<file path="config.mk">
export PLATFORM = asap7
export DESIGN_NAME = nubus_master
export DESIGN_NICKNAME = d
export VERILOG_FILES = /design/src/rtl/nubus_master.sv
export SDC_FILE = /design/constraint.sdc
export NUM_CORES = 1
export LEC_CHECK = 0
export BUFFER_PORTS_ARGS = -buffer_cell BUFx2_ASAP7_75t_R
export CAP_MARGIN = 10
export CORE_MARGIN = 1
export CORE_UTILIZATION = 51
export CORNER = TC
export DETAILED_ROUTE_END_ITERATION = 10
export PLACE_DENSITY = 0.8
export SYNTH_ARGS = -nofsm -noshare
export SYNTH_HDL_FRONTEND = slang
export SYNTH_SLANG_ARGS = --single-unit
</file>
<file path="constraint.sdc">
# times in ps, capacitances in fF
create_clock -name nub_clkn -period 290 [get_ports nub_clkn]
set_clock_uncertainty 5 [all_clocks]
set_input_delay 14.5 -clock nub_clkn [delete_from_list [all_inputs] [get_ports nub_clkn]]
set_output_delay 14.5 -clock nub_clkn [all_outputs]
set_load 5 [all_outputs]
</file>
<file path="src/rtl/nubus_master.sv">
// NuBus master sequencer: arbitrates, runs address/data cycles, times out a missing ACK.
// Every output is a flop loaded from the next-state decode, so no input reaches an output combinationally.
//
//   state | meaning
//   IDLE  | waiting for cpu_req
//   ARB   | requesting the bus; minimum two clocks
//   ADDR  | one address clock with bus ownership
//   DATA  | waiting for ACK, timeout counter running
//   ATTN  | one attention clock that closes a locked transaction
//   DONE  | one completion clock; lock released
module nubus_master #(
  parameter int TMO_MAX = 255
) (
  input  logic       nub_clkn,
  input  logic       nub_reset,
  input  logic       cpu_req,
  input  logic       cpu_lock,
  input  logic       cpu_tm1n,
  input  logic       cpu_tm0n,
  input  logic       nub_arbdn,
  input  logic       nub_startn,
  input  logic       nub_ackn,
  input  logic       nub_tm1n,
  input  logic       nub_tm0n,
  output logic       mst_arbcyn,
  output logic       mst_adrcyn,
  output logic       mst_dtacyn,
  output logic       mst_ownern,
  output logic       mst_lockedn,
  output logic       mst_tm1n,
  output logic       mst_tm0n,
  output logic       mst_timeout,
  output logic       mst_busy,
  output logic       mst_done,
  output logic [1:0] mst_status
);

  typedef enum logic [2:0] {
    S_IDLE,
    S_ARB,
    S_ADDR,
    S_DATA,
    S_ATTN,
    S_DONE
  } state_t;

  localparam logic [7:0] TMO_LAST = 8'(TMO_MAX);

  state_t      state_q, state_d;
  logic        lock_q, lock_d;
  logic        tm1n_d, tm0n_d;
  logic [1:0]  arb_cnt_q;
  logic [7:0]  tmo_cnt_q;
  logic        bus_busy_q;
  logic        arb_ok;
  logic        timeout_d;
  logic [1:0]  status_d;
  logic        arbcyn_d, adrcyn_d, dtacyn_d, ownern_d, lockedn_d, busy_d, done_d;

  // arb_cnt_q is 0 during the first ARB clock, so a nonzero value means the minimum is met
  assign arb_ok = (arb_cnt_q != 2'd0) && !nub_arbdn && !bus_busy_q;

  always_ff @(posedge nub_clkn or posedge nub_reset) begin
    if (nub_reset) begin
      state_q     <= S_IDLE;
      lock_q      <= 1'b0;
      arb_cnt_q   <= 2'd0;
      tmo_cnt_q   <= 8'd0;
      bus_busy_q  <= 1'b0;
      mst_arbcyn  <= 1'b1;
      mst_adrcyn  <= 1'b1;
      mst_dtacyn  <= 1'b1;
      mst_ownern  <= 1'b1;
      mst_lockedn <= 1'b1;
      mst_tm1n    <= 1'b1;
      mst_tm0n    <= 1'b1;
      mst_timeout <= 1'b0;
      mst_busy    <= 1'b0;
      mst_done    <= 1'b0;
      mst_status  <= 2'b00;
    end else begin
      state_q <= state_d;
      lock_q  <= lock_d;

      if (state_q == S_IDLE)
        arb_cnt_q <= 2'd0;
      else if (state_q == S_ARB && arb_cnt_q != 2'd3)
        arb_cnt_q <= arb_cnt_q + 2'd1;

      if (state_q == S_DATA)
        tmo_cnt_q <= tmo_cnt_q + 8'd1;
      else
        tmo_cnt_q <= 8'd0;

      // a foreign ACK in the same clock as START means that tenure already ended
      if (!nub_ackn)
        bus_busy_q <= 1'b0;
      else if (!nub_startn)
        bus_busy_q <= 1'b1;

      mst_arbcyn  <= arbcyn_d;
      mst_adrcyn  <= adrcyn_d;
      mst_dtacyn  <= dtacyn_d;
      mst_ownern  <= ownern_d;
      mst_lockedn <= lockedn_d;
      mst_tm1n    <= tm1n_d;
      mst_tm0n    <= tm0n_d;
      mst_timeout <= timeout_d;
      mst_busy    <= busy_d;
      mst_done    <= done_d;
      mst_status  <= status_d;
    end
  end

  always_comb begin
    state_d   = state_q;
    lock_d    = lock_q;
    tm1n_d    = mst_tm1n;
    tm0n_d    = mst_tm0n;
    timeout_d = 1'b0;
    status_d  = mst_status;
    case (state_q)
      S_IDLE: begin
        if (cpu_req) begin
          lock_d  = cpu_lock;
          tm1n_d  = cpu_tm1n;
          tm0n_d  = cpu_tm0n;
          state_d = S_ARB;
        end
      end
      S_ARB:  if (arb_ok) state_d = S_ADDR;
      S_ADDR: state_d = S_DATA;
      S_DATA: begin
        // ACK takes priority over an expiring timeout in the same clock
        if (!nub_ackn) begin
          status_d = {~nub_tm1n, ~nub_tm0n};
          state_d  = lock_q ? S_ATTN : S_DONE;
        end else if (tmo_cnt_q == TMO_LAST) begin
          timeout_d = 1'b1;
          status_d  = 2'b11;
          state_d   = S_DONE;
        end
      end
      S_ATTN: state_d = S_DONE;
      S_DONE: state_d = S_IDLE;
      default: state_d = S_IDLE;
    endcase
  end

  always_comb begin
    arbcyn_d  = 1'b1;
    adrcyn_d  = 1'b1;
    dtacyn_d  = 1'b1;
    ownern_d  = 1'b1;
    lockedn_d = 1'b1;
    busy_d    = (state_d != S_IDLE);
    done_d    = (state_d == S_DONE);
    case (state_d)
      S_ARB: begin
        arbcyn_d  = 1'b0;
        lockedn_d = ~lock_d;
      end
      S_ADDR: begin
        arbcyn_d  = 1'b0;
        adrcyn_d  = 1'b0;
        ownern_d  = 1'b0;
        lockedn_d = ~lock_d;
      end
      S_DATA: begin
        arbcyn_d  = 1'b0;
        dtacyn_d  = 1'b0;
        ownern_d  = 1'b0;
        lockedn_d = ~lock_d;
      end
      S_ATTN: begin
        arbcyn_d  = 1'b0;
        ownern_d  = 1'b0;
        lockedn_d = ~lock_d;
      end
      default: ;
    endcase
  end

endmodule

</file>
Yosys cells after proc, flatten, opt, wreduce, memory -nomap -nowiden
Index checks and enable logic that the tools add are counted.
{"block": "word_totals", "register_bits": 27, "latch_bits": 0, "mem_bits_rw": 0, "mem_bits_ro": 0, "in_bits": 11, "out_inout_bits": 12, "wordCells": 70, "n_memories": 0}
{"block": "classes", "addsub": 2, "multipliers": 0, "n_div": 0, "magnitude_cmp": 0, "n_eq_ne": 13, "shift": 0, "n_mux": 23, "n_bitwise": 3, "reduce_logical": 13}
{"cell": "3-bit one-hot mux with 5 select lines", "count": 1}
{"cell": "1-bit 2-to-1 mux", "count": 13}
{"cell": "3-bit by 2-bit == test with 1-bit output, second input constant", "count": 4}
{"cell": "3-bit 2-to-1 mux", "count": 4}
{"cell": "3-bit == test, second input constant", "count": 3}
{"cell": "8-bit by 1-bit adder with 8-bit output, second input constant", "count": 1}
{"cell": "8-bit == test, second input constant", "count": 1}
{"cell": "2-bit 2-to-1 mux", "count": 4}
{"cell": "8-bit 2-to-1 mux", "count": 1}
{"cell": "3-bit by 1-bit == test with 1-bit output, second input constant", "count": 2}
{"cell": "2-bit inequality test, second input constant", "count": 2}
{"cell": "2-bit AND reduction", "count": 2}
{"cell": "2-bit nonzero test", "count": 2}
{"cell": "4-bit OR reduction", "count": 1}
{"cell": "1-bit logical AND", "count": 3}
{"cell": "3-bit zero test", "count": 1}
{"cell": "1-bit inverter", "count": 3}
{"cell": "3-bit nonzero test", "count": 1}
{"cell": "3-bit OR reduction", "count": 1}
{"cell": "2-bit by 1-bit adder with 2-bit output, second input constant", "count": 1}
{"cell": "1-bit zero test", "count": 2}
{"cell": "2-bit by 1-bit inequality test with 1-bit output, second input constant", "count": 1}

Depth between registers and ports, before layout
Gate-level depths: netlist (run 1).
{"block": "depth", "word_depth": 8, "depth_mapped": 7, "depth_no_buf": 5}

Least setup slack after synthesis (run 1)
Ideal clock, no wire load.
{"block": "synth_timing", "kind": "reg2reg", "from": "reg tmo_cnt_q[0]", "to": "reg mst_timeout", "setup_time_ps": 22.4, "arrival_time_ps": 237.9, "required_ps": 262.6, "slack_ps": 24.7, "stages_incl_launch_ff": 7, "n_path_buf": 1, "period_less_slack_ps": 265.3, "cell_sequence": "DFFASRHQNx1 -> OR4x1 -> BUFx3 -> OR3x1 -> OR2x2 -> INVx1 -> AND4x1"}
{"block": "synth_between", "elab_chain_cells": 4}
{"element": "from (decl)", "line_no": "53", "rtl": "logic [7:0] tmo_cnt_q;"}
{"element": "from (signal assigned)", "line_no": "91", "rtl": "tmo_cnt_q <= tmo_cnt_q + 8'd1;"}
{"element": "8-bit == test", "line_no": "138", "rtl": "end else if (tmo_cnt_q == TMO_LAST) begin"}
{"element": "1-bit 2-to-1 mux", "line_no": "138"}
{"element": "1-bit 2-to-1 mux", "line_no": "135", "rtl": "if (!nub_ackn) begin"}
{"element": "1-bit 2-to-1 mux", "line_no": "122", "rtl": "case (state_q)"}
{"element": "via timeout_d", "line_no": "56", "rtl": "logic timeout_d;"}
{"element": "to (signal assigned)", "line_no": "108", "rtl": "mst_timeout <= timeout_d;"}
{"element": "to (decl)", "line_no": "32", "rtl": "output logic mst_timeout,"}
The timed path passes the listed nets, and every way through them passes these cells.
A chain may end at the register's enable or synchronous reset.

Final worst setup path (run 1)
{"block": "layout_timing", "from": "reg state_q[2]", "to": "reg mst_done"}
{"block": "layout_between", "elab_chain_cells": 4, "elab_cells_between_ends": 11, "cone_classes": "eq/ne: 5; mux: 5; reduce/logical: 1"}
{"element": "from (decl)", "line_no": "49", "rtl": "state_t state_q, state_d;"}
{"element": "from (signal assigned)", "line_no": "82", "rtl": "state_q <= state_d;"}
{"element": "3-bit 2-to-1 mux", "line_no": "138"}
{"element": "3-bit 2-to-1 mux", "line_no": "135"}
{"element": "3-bit one-hot mux with 5 select lines *", "line_no": "122"}
{"element": "3-bit == test *", "line_no": "157", "rtl": "done_d = (state_d == S_DONE);"}
{"element": "via done_d", "line_no": "58", "rtl": "logic arbcyn_d, adrcyn_d, dtacyn_d, ownern_d, lockedn_d, busy_d, done_d;"}
{"element": "to (signal assigned)", "line_no": "110", "rtl": "mst_done <= done_d;"}
{"element": "to (decl)", "line_no": "34", "rtl": "output logic mst_done,"}
The timed path passes the listed nets; every way through them passes the cells marked *.

==> impl_metrics.tcl, run 1 <==
set metrics [dict create \
    diodes 0 \
    fin_nets 210 \
    cts_made_buffers 3 \
    first_global_vias 1235 \
    synth.top_cell.area_share_pct 54.8 \
    synth_seq_cells 27 \
    p_switching_mw 0.176 \
    gp_congestion 0.511 \
    port_buffers 22 \
    critPathLaunchType "flip-flop" \
    clk_latency_ps 50 \
    routed_wl_um 294 \
    vias 1272 \
    grt_pass1_wl_um 505 \
    finalHoldViolCount 0 \
    first_iter_violations 55 \
    max-cap-violations 0 \
    drtAntennaViolNets 0 \
    rows 22 \
    end_kind "flip-flop" \
    fin_util_pct 68.8 \
    start_util_pct 52.4 \
    power_frac_clock_pct 10.3 \
    htreeDepth 1 \
    avgSynthCellArea_um2 0.151 \
    cpPeakStageDelay_ps 91 \
    fmax_mhz 3600 \
    grt_use_total_pct 6.00 \
    rsz0062_at_grt "no" \
    pwr-share-comb_pct 51.9 \
    hpwlAfterDp_um 224 \
    yosys.area.top_type "DFFASRHQNx1" \
    fillers 187 \
    critPathArrivalTime_ps 308 \
    drive_above_1_share_pct 39.4 \
    viasPerCell 5.26 \
    core_region_area_um2 35.6 \
    pin_count 23 \
    cp.required_ps 321 \
    tightest_slew_ps 146 \
    period_needed_ps 278 \
    cpLargestDelayFamily "simple AND/OR/NAND/NOR gates" \
    area_growth_syn_to_layout_pct 31.3 \
    p_sw_share_pct 40.6 \
    p_leak_nw 15.8 \
    first_pass_iters 2 \
    top_layer "M5" \
    preCtsSetupSlack_ps 21.2 \
    syn_inst 124 \
    hold_path_class "primary input to asynchronous set/reset pin" \
    tns_ps 0 \
    finalCritPeriodShare_pct 95.8 \
    cts_tree "built" \
    internal-power_mw 0.258 \
    critPathBufInv 0 \
    path_cells "NAND2x2 > OR5x2 > OA211x2 > NAND2x1 > AND2x2" \
    clkTransAtPathRegs_ps 42 \
    wl_m2_um 111 \
    yosysUniqueCellTypes 30 \
    wl_m3_um 151 \
    wire_per_inst_um 1.21 \
    slew_headroom_pct 54.4 \
    fp.dieH_um 8.05 \
    status "completed" \
    ir_worst_vdd_mv 3.69 \
    cpMaxStageDelayCell "DFFASRHQNx1" \
    post-cts-setup-buffer-count 0 \
    ys_seq_area_share_pct 54.8 \
    drc 0 \
    synth_area_um2 18.7 \
    slew_violations 0 \
    finalSetupViolCount 0 \
    hold_slack_ps 1.72 \
    finalPower_mw 0.434 \
    die_x_um 8.05 \
    netlist_top_cells_area "DFFASRHQNx1 55%, INVx1 5.9%, AND2x2 3.3%" \
    fin_ws_ps 12.1 \
    power_frac_seq_pct 37.7 \
    die_area_um2 64.8 \
    clkSinkCount 27 \
    power_density_nw_per_um2 17700 \
    grt_max_degree 16 \
    path_class "flip-flop to flip-flop" \
    dr_wl_m4_um 20 \
    path_max_fanout 6 \
    grt_remaining_overflow 0 \
    clk_path_buf_depth 2 \
    yosysWarnings 1 \
    clockRootBuffer "BUFx2" \
]
-- state kept, by name, indices dropped and copies added (netlist names) --
signal,cells
mst_adrcyn,1
lock_q,1
mst_tm1n,1
mst_busy,1
mst_timeout,1
mst_done,1
mst_status,2
mst_arbcyn,1
mst_tm0n,1
mst_ownern,1
state_q,3
arb_cnt_q,2
mst_dtacyn,1
bus_busy_q,1
mst_lockedn,1
tmo_cnt_q,8
-- worst reg2reg max path: stages, from the launching register on --
cell and delay (ps):
DFFASRHQNx1 91, NAND2x2 21, OR5x2 59, OA211x2 49, NAND2x1 17, AND2x2 22
-- per-layer routing --
metal  global-route usage (%)  up-vias
M2                       12.6      679
M1                          -      513
M4                       1.64       13
M7                          0        -
M5                       2.51        0
M3                       12.6       67
M6                          0        0
-- through the flow --
stage | area [µm²] | std cells
2_1_floorplan | 19.8 | 150
3_3_place_gp | 22.6 | 216
3_5_place_dp | 22.6 | 216
4_1_cts | 24.5 | 242
5_1_grt | 24.5 | 242
6_report | 24.5 | 242
-- final timing paths --
| kind | endpoint | from | slack (ps) | depth (start not counted) |
|---|---|---|---|---|
| min reg2reg | tmo_cnt_q[3] | tmo_cnt_q[3] | 64 | 2 |
| min in group nub_clkn | mst_timeout | nub_ackn | 7 | 4 |
| min | state_q[2] | nub_reset | 2 | 3 |
| max reg2reg | mst_done | state_q[2] | 12 | 5 |
| max | mst_done | state_q[2] | 12 | 5 |
| max in group asynchronous | tmo_cnt_q[4] | nub_reset | 187 | 4 |
-- Yosys cell counts --
cell         count
DFFASRHQNx1     27
TIEHIx1          1
AND4x1           1
NOR2x1           4
BUFx4f           2
NAND2x2          1
OR2x2            3
AND3x1           7
OA211x2          1
INVx1           25
NOR2x2           1
AO33x2           1
AOI21x1          3
BUFx2            2
OR5x2            1
OR4x2            1
OA21x2           4
BUFx3            1
OR4x1            2
AOI211x1         1
AO221x2          1
AOI22x1          2
AND2x2           7
BUFx6f           1
INVx3            1
XOR2x2           2
AO21x1           6
NAND2x1          7
OR3x1            4
OAI21x1          4
-- placed cells by master, fill, tap and decap left out, types with 3 or more instances in the layout --
cell	n
NOR2x1	4
BUFx2	48
AND3x1	7
INVx1	25
OA21x2	4
BUFx3	6
TIEHIx1	27
NAND2x1	7
DFFASRHQNx1	27
AOI21x1	3
AO21x1	6
OR3x1	4
AND2x2	7
OAI21x1	4
OR2x2	3
-- timing repair --
action	4_1_cts	5_1_grt
gates resized for setup	0	0
hold endpoints to repair	17	0
hold buffers	22	0
-- area by class of cell --
| cell class | instances | area [µm²] | share of cell area, % |
|---|---|---|---|
| Sequential cell | 27 | 10.2 | 41.8 |
| Tap cell | 44 | 1.28 | 5.24 |
| Multi-Input combinational cell | 64 | 6.60 | 27.0 |
| Tie cell | 27 | 1.18 | 4.82 |
| Inverter | 26 | 1.17 | 4.76 |
| Clock buffer | 4 | 0.292 | 1.19 |
| Timing Repair Buffer | 50 | 3.73 | 15.2 |
-- cell families after synthesis --
group,count (synthesis),share of synthesized area [%]
buffers and inverters,32,9.53
xor gates and xnor gates,2,1.72
AOI/OAI and AO/OA,23,14.1
and+or+nand+nor,39,19.5
DFF,27,54.8
other,1,0.234
-- power groups by stage --
stage          registers [mW]  logic (mW)  clock network (mW)
2_1_floorplan           0.163       0.179                   0
3_3_place_gp            0.167       0.207                   0
3_5_place_dp            0.167       0.209                   0
4_1_cts                 0.164       0.226              0.0462
5_1_grt                 0.166       0.236              0.0486
6_report                0.164       0.225              0.0449
Note: power is estimated with default switching activity, not from simulation.
==> run 2: changes to the inputs <==
- ABC_AREA: unset -> 1
==> run 2 against run 1 <==
Non-clock buffer count fell by 9. Cell count rose by 2.9%. Global-route usage rose by 0.30 points. Critical path depth rose by 3. Sequential cell count did not move. Highest routed layer unchanged. Synthesized cell count rose by 9.7%. First-iteration DRC count fell by 76%. Largest cell class unchanged. Combinational power fell by 9.3%. Die area rose by 2.4%. Final area rose by 1.1%. Setup slack improved by 7.6 ps. Critical path type unchanged. Maximum frequency rose by 2.8%.
==> impl_metrics.tcl, run 2 <==
set metrics [dict create \
    status "completed" \
    area_growth_syn_to_layout_pct 28.5 \
    yosysWarnings 1 \
    first_iter_violations 13 \
    multi_input_comb_area_um2 7.10 \
    cpLargestDelayFamily "simple AND/OR/NAND/NOR gates" \
    clk_latency_ps 51 \
    clkSinkCount 27 \
    path_class "flip-flop to flip-flop" \
    cp.required_ps 319 \
    critPathLaunchType "flip-flop" \
    avgSynthCellArea_um2 0.142 \
    viasPerCell 5.16 \
    ir_worst_vdd_mv 3.78 \
    async_reset_ff_share_pct 100 \
    finalCritPeriodShare_pct 93.2 \
    yosysUniqueCellTypes 24 \
    register_area_um2 10.2 \
    finalHoldViolCount 0 \
    mostFrequentLayoutCell "BUFx2" \
    die_area_um2 66.4 \
    wire_per_inst_um 1.19 \
    fp.dieH_um 8.15 \
    grt_pass1_wl_um 552 \
    fillers 195 \
    cpPeakStageDelay_ps 84 \
    htreeDepth 1 \
    grt_use_total_pct 6.30 \
    reg_top3 "tmo_cnt_q (8), state_q (3)" \
    clk_path_buf_depth 2 \
    drive_above_1_share_pct 29.3 \
    synth_flop_cell "DFFASRHQNx1" \
    cts_made_buffers 3 \
    tightest_slew_ps 168 \
    synth_seq_cells 27 \
    diodes 0 \
    core_region_area_um2 36.2 \
    max-cap-violations 0 \
    netlist_top_cells_area "DFFASRHQNx1 53%, INVx1 6.8%, NAND2x1 6.4%" \
    synth.top_cell.area_share_pct 53.1 \
    pin_count 23 \
    hold_path_class "primary input to flip-flop" \
    final_area_um2 24.8 \
    ys_seq_area_share_pct 53.1 \
    hold_slack_ps 1.83 \
    r2r_setup_slack_ps 20 \
    yosys.area.top_type "DFFASRHQNx1" \
    postPlaceCellArea_um2 23.2 \
    path_max_fanout 11 \
    routed_wl_um 297 \
    grt_max_degree 18 \
    clkTransAtPathRegs_ps 44 \
    largest_reg_flops 8 \
    slew_violations 0 \
    drtAntennaViolNets 0 \
    first_global_vias 1328 \
    rows 22 \
    hpwlAfterDp_um 237 \
    post-cts-setup-buffer-count 0 \
    die_x_um 8.15 \
    critical_path.most_common_cell "NAND2x1" \
    gp_congestion 0.501 \
    power_density_nw_per_um2 16500 \
    top_register "tmo_cnt_q" \
    most-common-layout-cells "44 x BUFx2, 30 x INVx1, 27 x DFFASRHQNx1, 27 x TIEHIx1, 14 x NAND2x1" \
    first_pass_iters 4 \
    yosys-top-cells-count "30 x INVx1, 27 x DFFASRHQNx1, 14 x NAND2x1" \
    finalSetupViolCount 0 \
    port_buffers 22 \
    cts_tree "built" \
    cpMaxStageDelayCell "DFFASRHQNx1" \
    fin_nets 217 \
    grt_remaining_overflow 0 \
    syn_inst 136 \
    yosysMostFrequentCell "INVx1" \
    slew_headroom_pct 47.4 \
    synth_area_um2 19.3 \
    p_leak_nw 15.2 \
    tns_ps 0 \
    fmax_mhz 3700 \
    critPathBufInv 1 \
    finalPower_mw 0.408 \
    end_kind "flip-flop" \
    drc 0 \
    rsz0062_at_grt "no" \
    vias 1284 \
    clockRootBuffer "BUFx2" \
    critPathArrivalTime_ps 299 \
    period_needed_ps 270 \
    fin_util_pct 68.3 \
    path_cells "INVx4 > NAND2x2 > NOR2x2 > NAND2x1 > NAND2x1 > NOR2x1 > AND2x4 > OAI21x1" \
    start_util_pct 53.2 \
]
## run 2: cell types whose count changed in the layout (fill, tap and decap cells not counted), moves of 3 or more
cell / previous run / this run
INVx1: 25 / 30
AOI21x1: 3 / 6
AND2x2: 7 / 1
NOR2x1: 4 / 12
AND3x1: 7 / 13
BUFx2: 48 / 44
NAND2x1: 7 / 14
BUFx3: 6 / 1
## run 2: path summary, 6_finish.rpt
kind,from,cells past startpoint,to
min reg2reg,mst_status[1],1,mst_status[1]
min,cpu_tm1n,4,mst_tm1n
max in group asynchronous,nub_reset,4,mst_status[1]
max,state_q[0],8,mst_lockedn
min in group asynchronous,nub_reset,3,mst_done
max reg2reg,state_q[0],8,mst_lockedn
## run 2: power breakdown
part	internal, mW	total (mW)	switching, mW
sequential	0.135	0.158	0.0225
combinational	0.0756	0.204	0.128
clock	0.0142	0.0459	0.0317
total	0.225	0.408	0.183
## run 2: cell type report
| cell class | count | area share (%) |
|---|---|---|
| clock buffer | 4 | 1.18 |
| multi-input combinational | 71 | 28.7 |
| tie | 27 | 4.77 |
| tap | 44 | 5.18 |
| sequential | 27 | 41.3 |
| inverter | 35 | 6.77 |
| timing repair buffer | 41 | 12.1 |
## run 2: layer usage
layer  vias to the layer above  part of all wire [%]  track usage (%)  wire length, µm
M1                         521                     -                -                -
M2                         682                    33             12.6               99
M3                          66                    52             13.6              154
M4                          15                    10             2.23               31
M5                           0                   3.7             2.27               11
M6                           0                     0                0                0
M7                           -                     0                0                0
## run 2: metrics by stage
stage | instances | setup slack (ps)
3_3_place_gp | 227 | 31.3
3_5_place_dp | 227 | 23.2
4_1_cts | 248 | 18.5
5_1_grt | 249 | 11.5
2_1_floorplan | 162 | 42.1
6_report | 249 | 19.7
## run 2: logic make-up after synthesis
kind of cell / share of synthesized area, %
buffers and inverters: 9.83
other: 0.227
DFF: 53.1
AOI/OAI and AO/OA: 11.3
and+or+nand+nor: 25.5
## run 2: repair_timing
item	CTS	global route
hold buffers	17	1
endpoints found under the hold margin	19	1
resized for setup	0	0
## run 2: worst reg2reg max path, stage by stage (launching register included)
cell         delay (ps)
DFFASRHQNx1          84
INVx4                20
NAND2x2              15
NOR2x2               30
NAND2x1              17
NAND2x1              17
NOR2x1               24
AND2x4               31
OAI21x1              12
==> run 3: changes to the inputs <==
- PLACE_DENSITY: 0.8 -> 0.74
- RECOVER_POWER: unset -> 25
==> run 3 against run 2 <==
Cell count rose by 0.40%. Sequential cell count did not move. Hold slack improved by 0.77 ps. Register-to-register slack barely moved. Maximum frequency rose by 0.41%. Highest routed layer unchanged. First-iteration DRC count rose to 3.2 times the previous value.
==> impl_metrics.tcl, run 3 (synthesized netlist as in run 2, its figures left out) <==
set metrics [dict create \
    vias 1264 \
    grt_pass1_wl_um 533 \
    period_needed_ps 269 \
    ir_worst_vdd_mv 3.72 \
    tns_ps 0 \
    postPlaceCellArea_um2 23.2 \
    p_leak_nw 15.5 \
    drc 0 \
    htreeDepth 1 \
    finalSetupViolCount 0 \
    hpwlAfterDp_um 233 \
    fp.dieH_um 8.15 \
    grt_remaining_overflow 0 \
    gp_congestion 0.496 \
    critPathArrivalTime_ps 298 \
    power_density_nw_per_um2 16800 \
    area_growth_syn_to_layout_pct 29.6 \
    mostFrequentLayoutCell "BUFx2" \
    first_global_vias 1294 \
    diodes 0 \
    path_class "flip-flop to flip-flop" \
    preCtsSetupSlack_ps 25.0 \
    rsz0062_at_grt "no" \
    fin_ws_ps 20.8 \
    viasPerCell 5.06 \
    wire_per_inst_um 1.20 \
    pin_count 23 \
    fin_nets 218 \
    most-common-layout-cells "44 x BUFx2, 30 x INVx1, 27 x DFFASRHQNx1, 27 x TIEHIx1, 14 x NAND2x1" \
    grt_use_total_pct 6.31 \
    clk_path_buf_depth 2 \
    tightest_slew_ps 169 \
    largest_reg_flops 8 \
    critPathLaunchType "flip-flop" \
    finalHoldViolCount 0 \
    dp_cells 227 \
    port_buffers 22 \
    slew_violations 0 \
    hold_path_class "primary input to flip-flop" \
    clkTransAtPathRegs_ps 45 \
    final_cells 250 \
    path_max_fanout 11 \
    first_iter_violations 41 \
    die_x_um 8.15 \
    cp.required_ps 319 \
    grt_max_degree 18 \
    top_register "tmo_cnt_q" \
    fmax_mhz 3720 \
    drtAntennaViolNets 0 \
    status "completed" \
    fillers 190 \
    die_area_um2 66.4 \
    start_util_pct 53.2 \
    first_pass_iters 2 \
    slew_headroom_pct 47.0 \
    core_region_area_um2 36.2 \
    routed_wl_um 300 \
    end_kind "flip-flop" \
    max-cap-violations 0 \
    clkSinkCount 27 \
    cts_made_buffers 3 \
    fin_util_pct 68.9 \
    cts_tree "built" \
    final_area_um2 25.0 \
    reg_top3 "tmo_cnt_q (8), state_q (3)" \
    drive_above_1_share_pct 29.6 \
    clockRootBuffer "BUFx2" \
    rows 22 \
    clk_latency_ps 51 \
    finalCritPeriodShare_pct 92.8 \
]
run 3: changes by cell type in the layout (fill, tap and decap cells not counted), sizes merged:
cell / change
BUF: +1
run 3: worst paths after layout:
path                       slack (ps)          start            end  depth (start not counted)
setup / recovery                   21     state_q[0]    mst_lockedn                          8
setup reg to reg                   21     state_q[0]    mst_lockedn                          8
hold reg to reg                    50  mst_status[1]  mst_status[1]                          1
min in group asynchronous           5      nub_reset       mst_done                          3
max in group asynchronous         181      nub_reset   tmo_cnt_q[7]                          4
hold / removal                      3       nub_ackn     mst_dtacyn                          5
run 3: power by group:
part	switching, mW	total [mW]	leakage [nW]	internal (mW)
registers	0.0218	0.157	4.47	0.135
logic	0.129	0.205	10.5	0.0758
clock network	0.0321	0.0573	0.512	0.0252
total	0.183	0.419	15.5	0.236
run 3: cell type report:
type,count,area (µm²),share of cell area [%]
tap,44,1.28,5.14
inverter,35,1.68,6.71
sequential,27,10.2,41.0
timing repair buffer,42,3.08,12.3
clock buffer,4,0.423,1.69
tie,27,1.18,4.73
multi-input combinational,71,7.10,28.4
run 3: layer usage:
| layer | wire length (µm) | GRT usage (%) |
|---|---|---|
| M2 | 104 | 12.1 |
| M7 | 0 | 0 |
| M3 | 155 | 13.4 |
| M5 | 14 | 2.99 |
| M6 | 0 | 0 |
| M4 | 26 | 2.41 |
run 3: what timing repair did:
action	CTS	global route
setup buffers	0	0
hold buffers	19	0
endpoints found under the hold margin	19	0
resized for setup	0	0
run 3: stage by stage:
step / hold WS, ps / total power [mW]
5_1_grt: 3.19 / 0.436
3_5_place_dp: 23.4 / 0.359
2_1_floorplan: 6.16 / 0.327
6_report: 2.59 / 0.419
4_1_cts: 1.34 / 0.421
3_3_place_gp: 22.8 / 0.356
run 3: worst max-delay path: stages, from the launching register on:
cell,delay (ps)
DFFASRHQNx1,84
INVx4,19
NAND2x2,15
NOR2x2,30
NAND2x1,16
NAND2x1,17
NOR2x1,23
AND2x4,30
OAI21x1,12
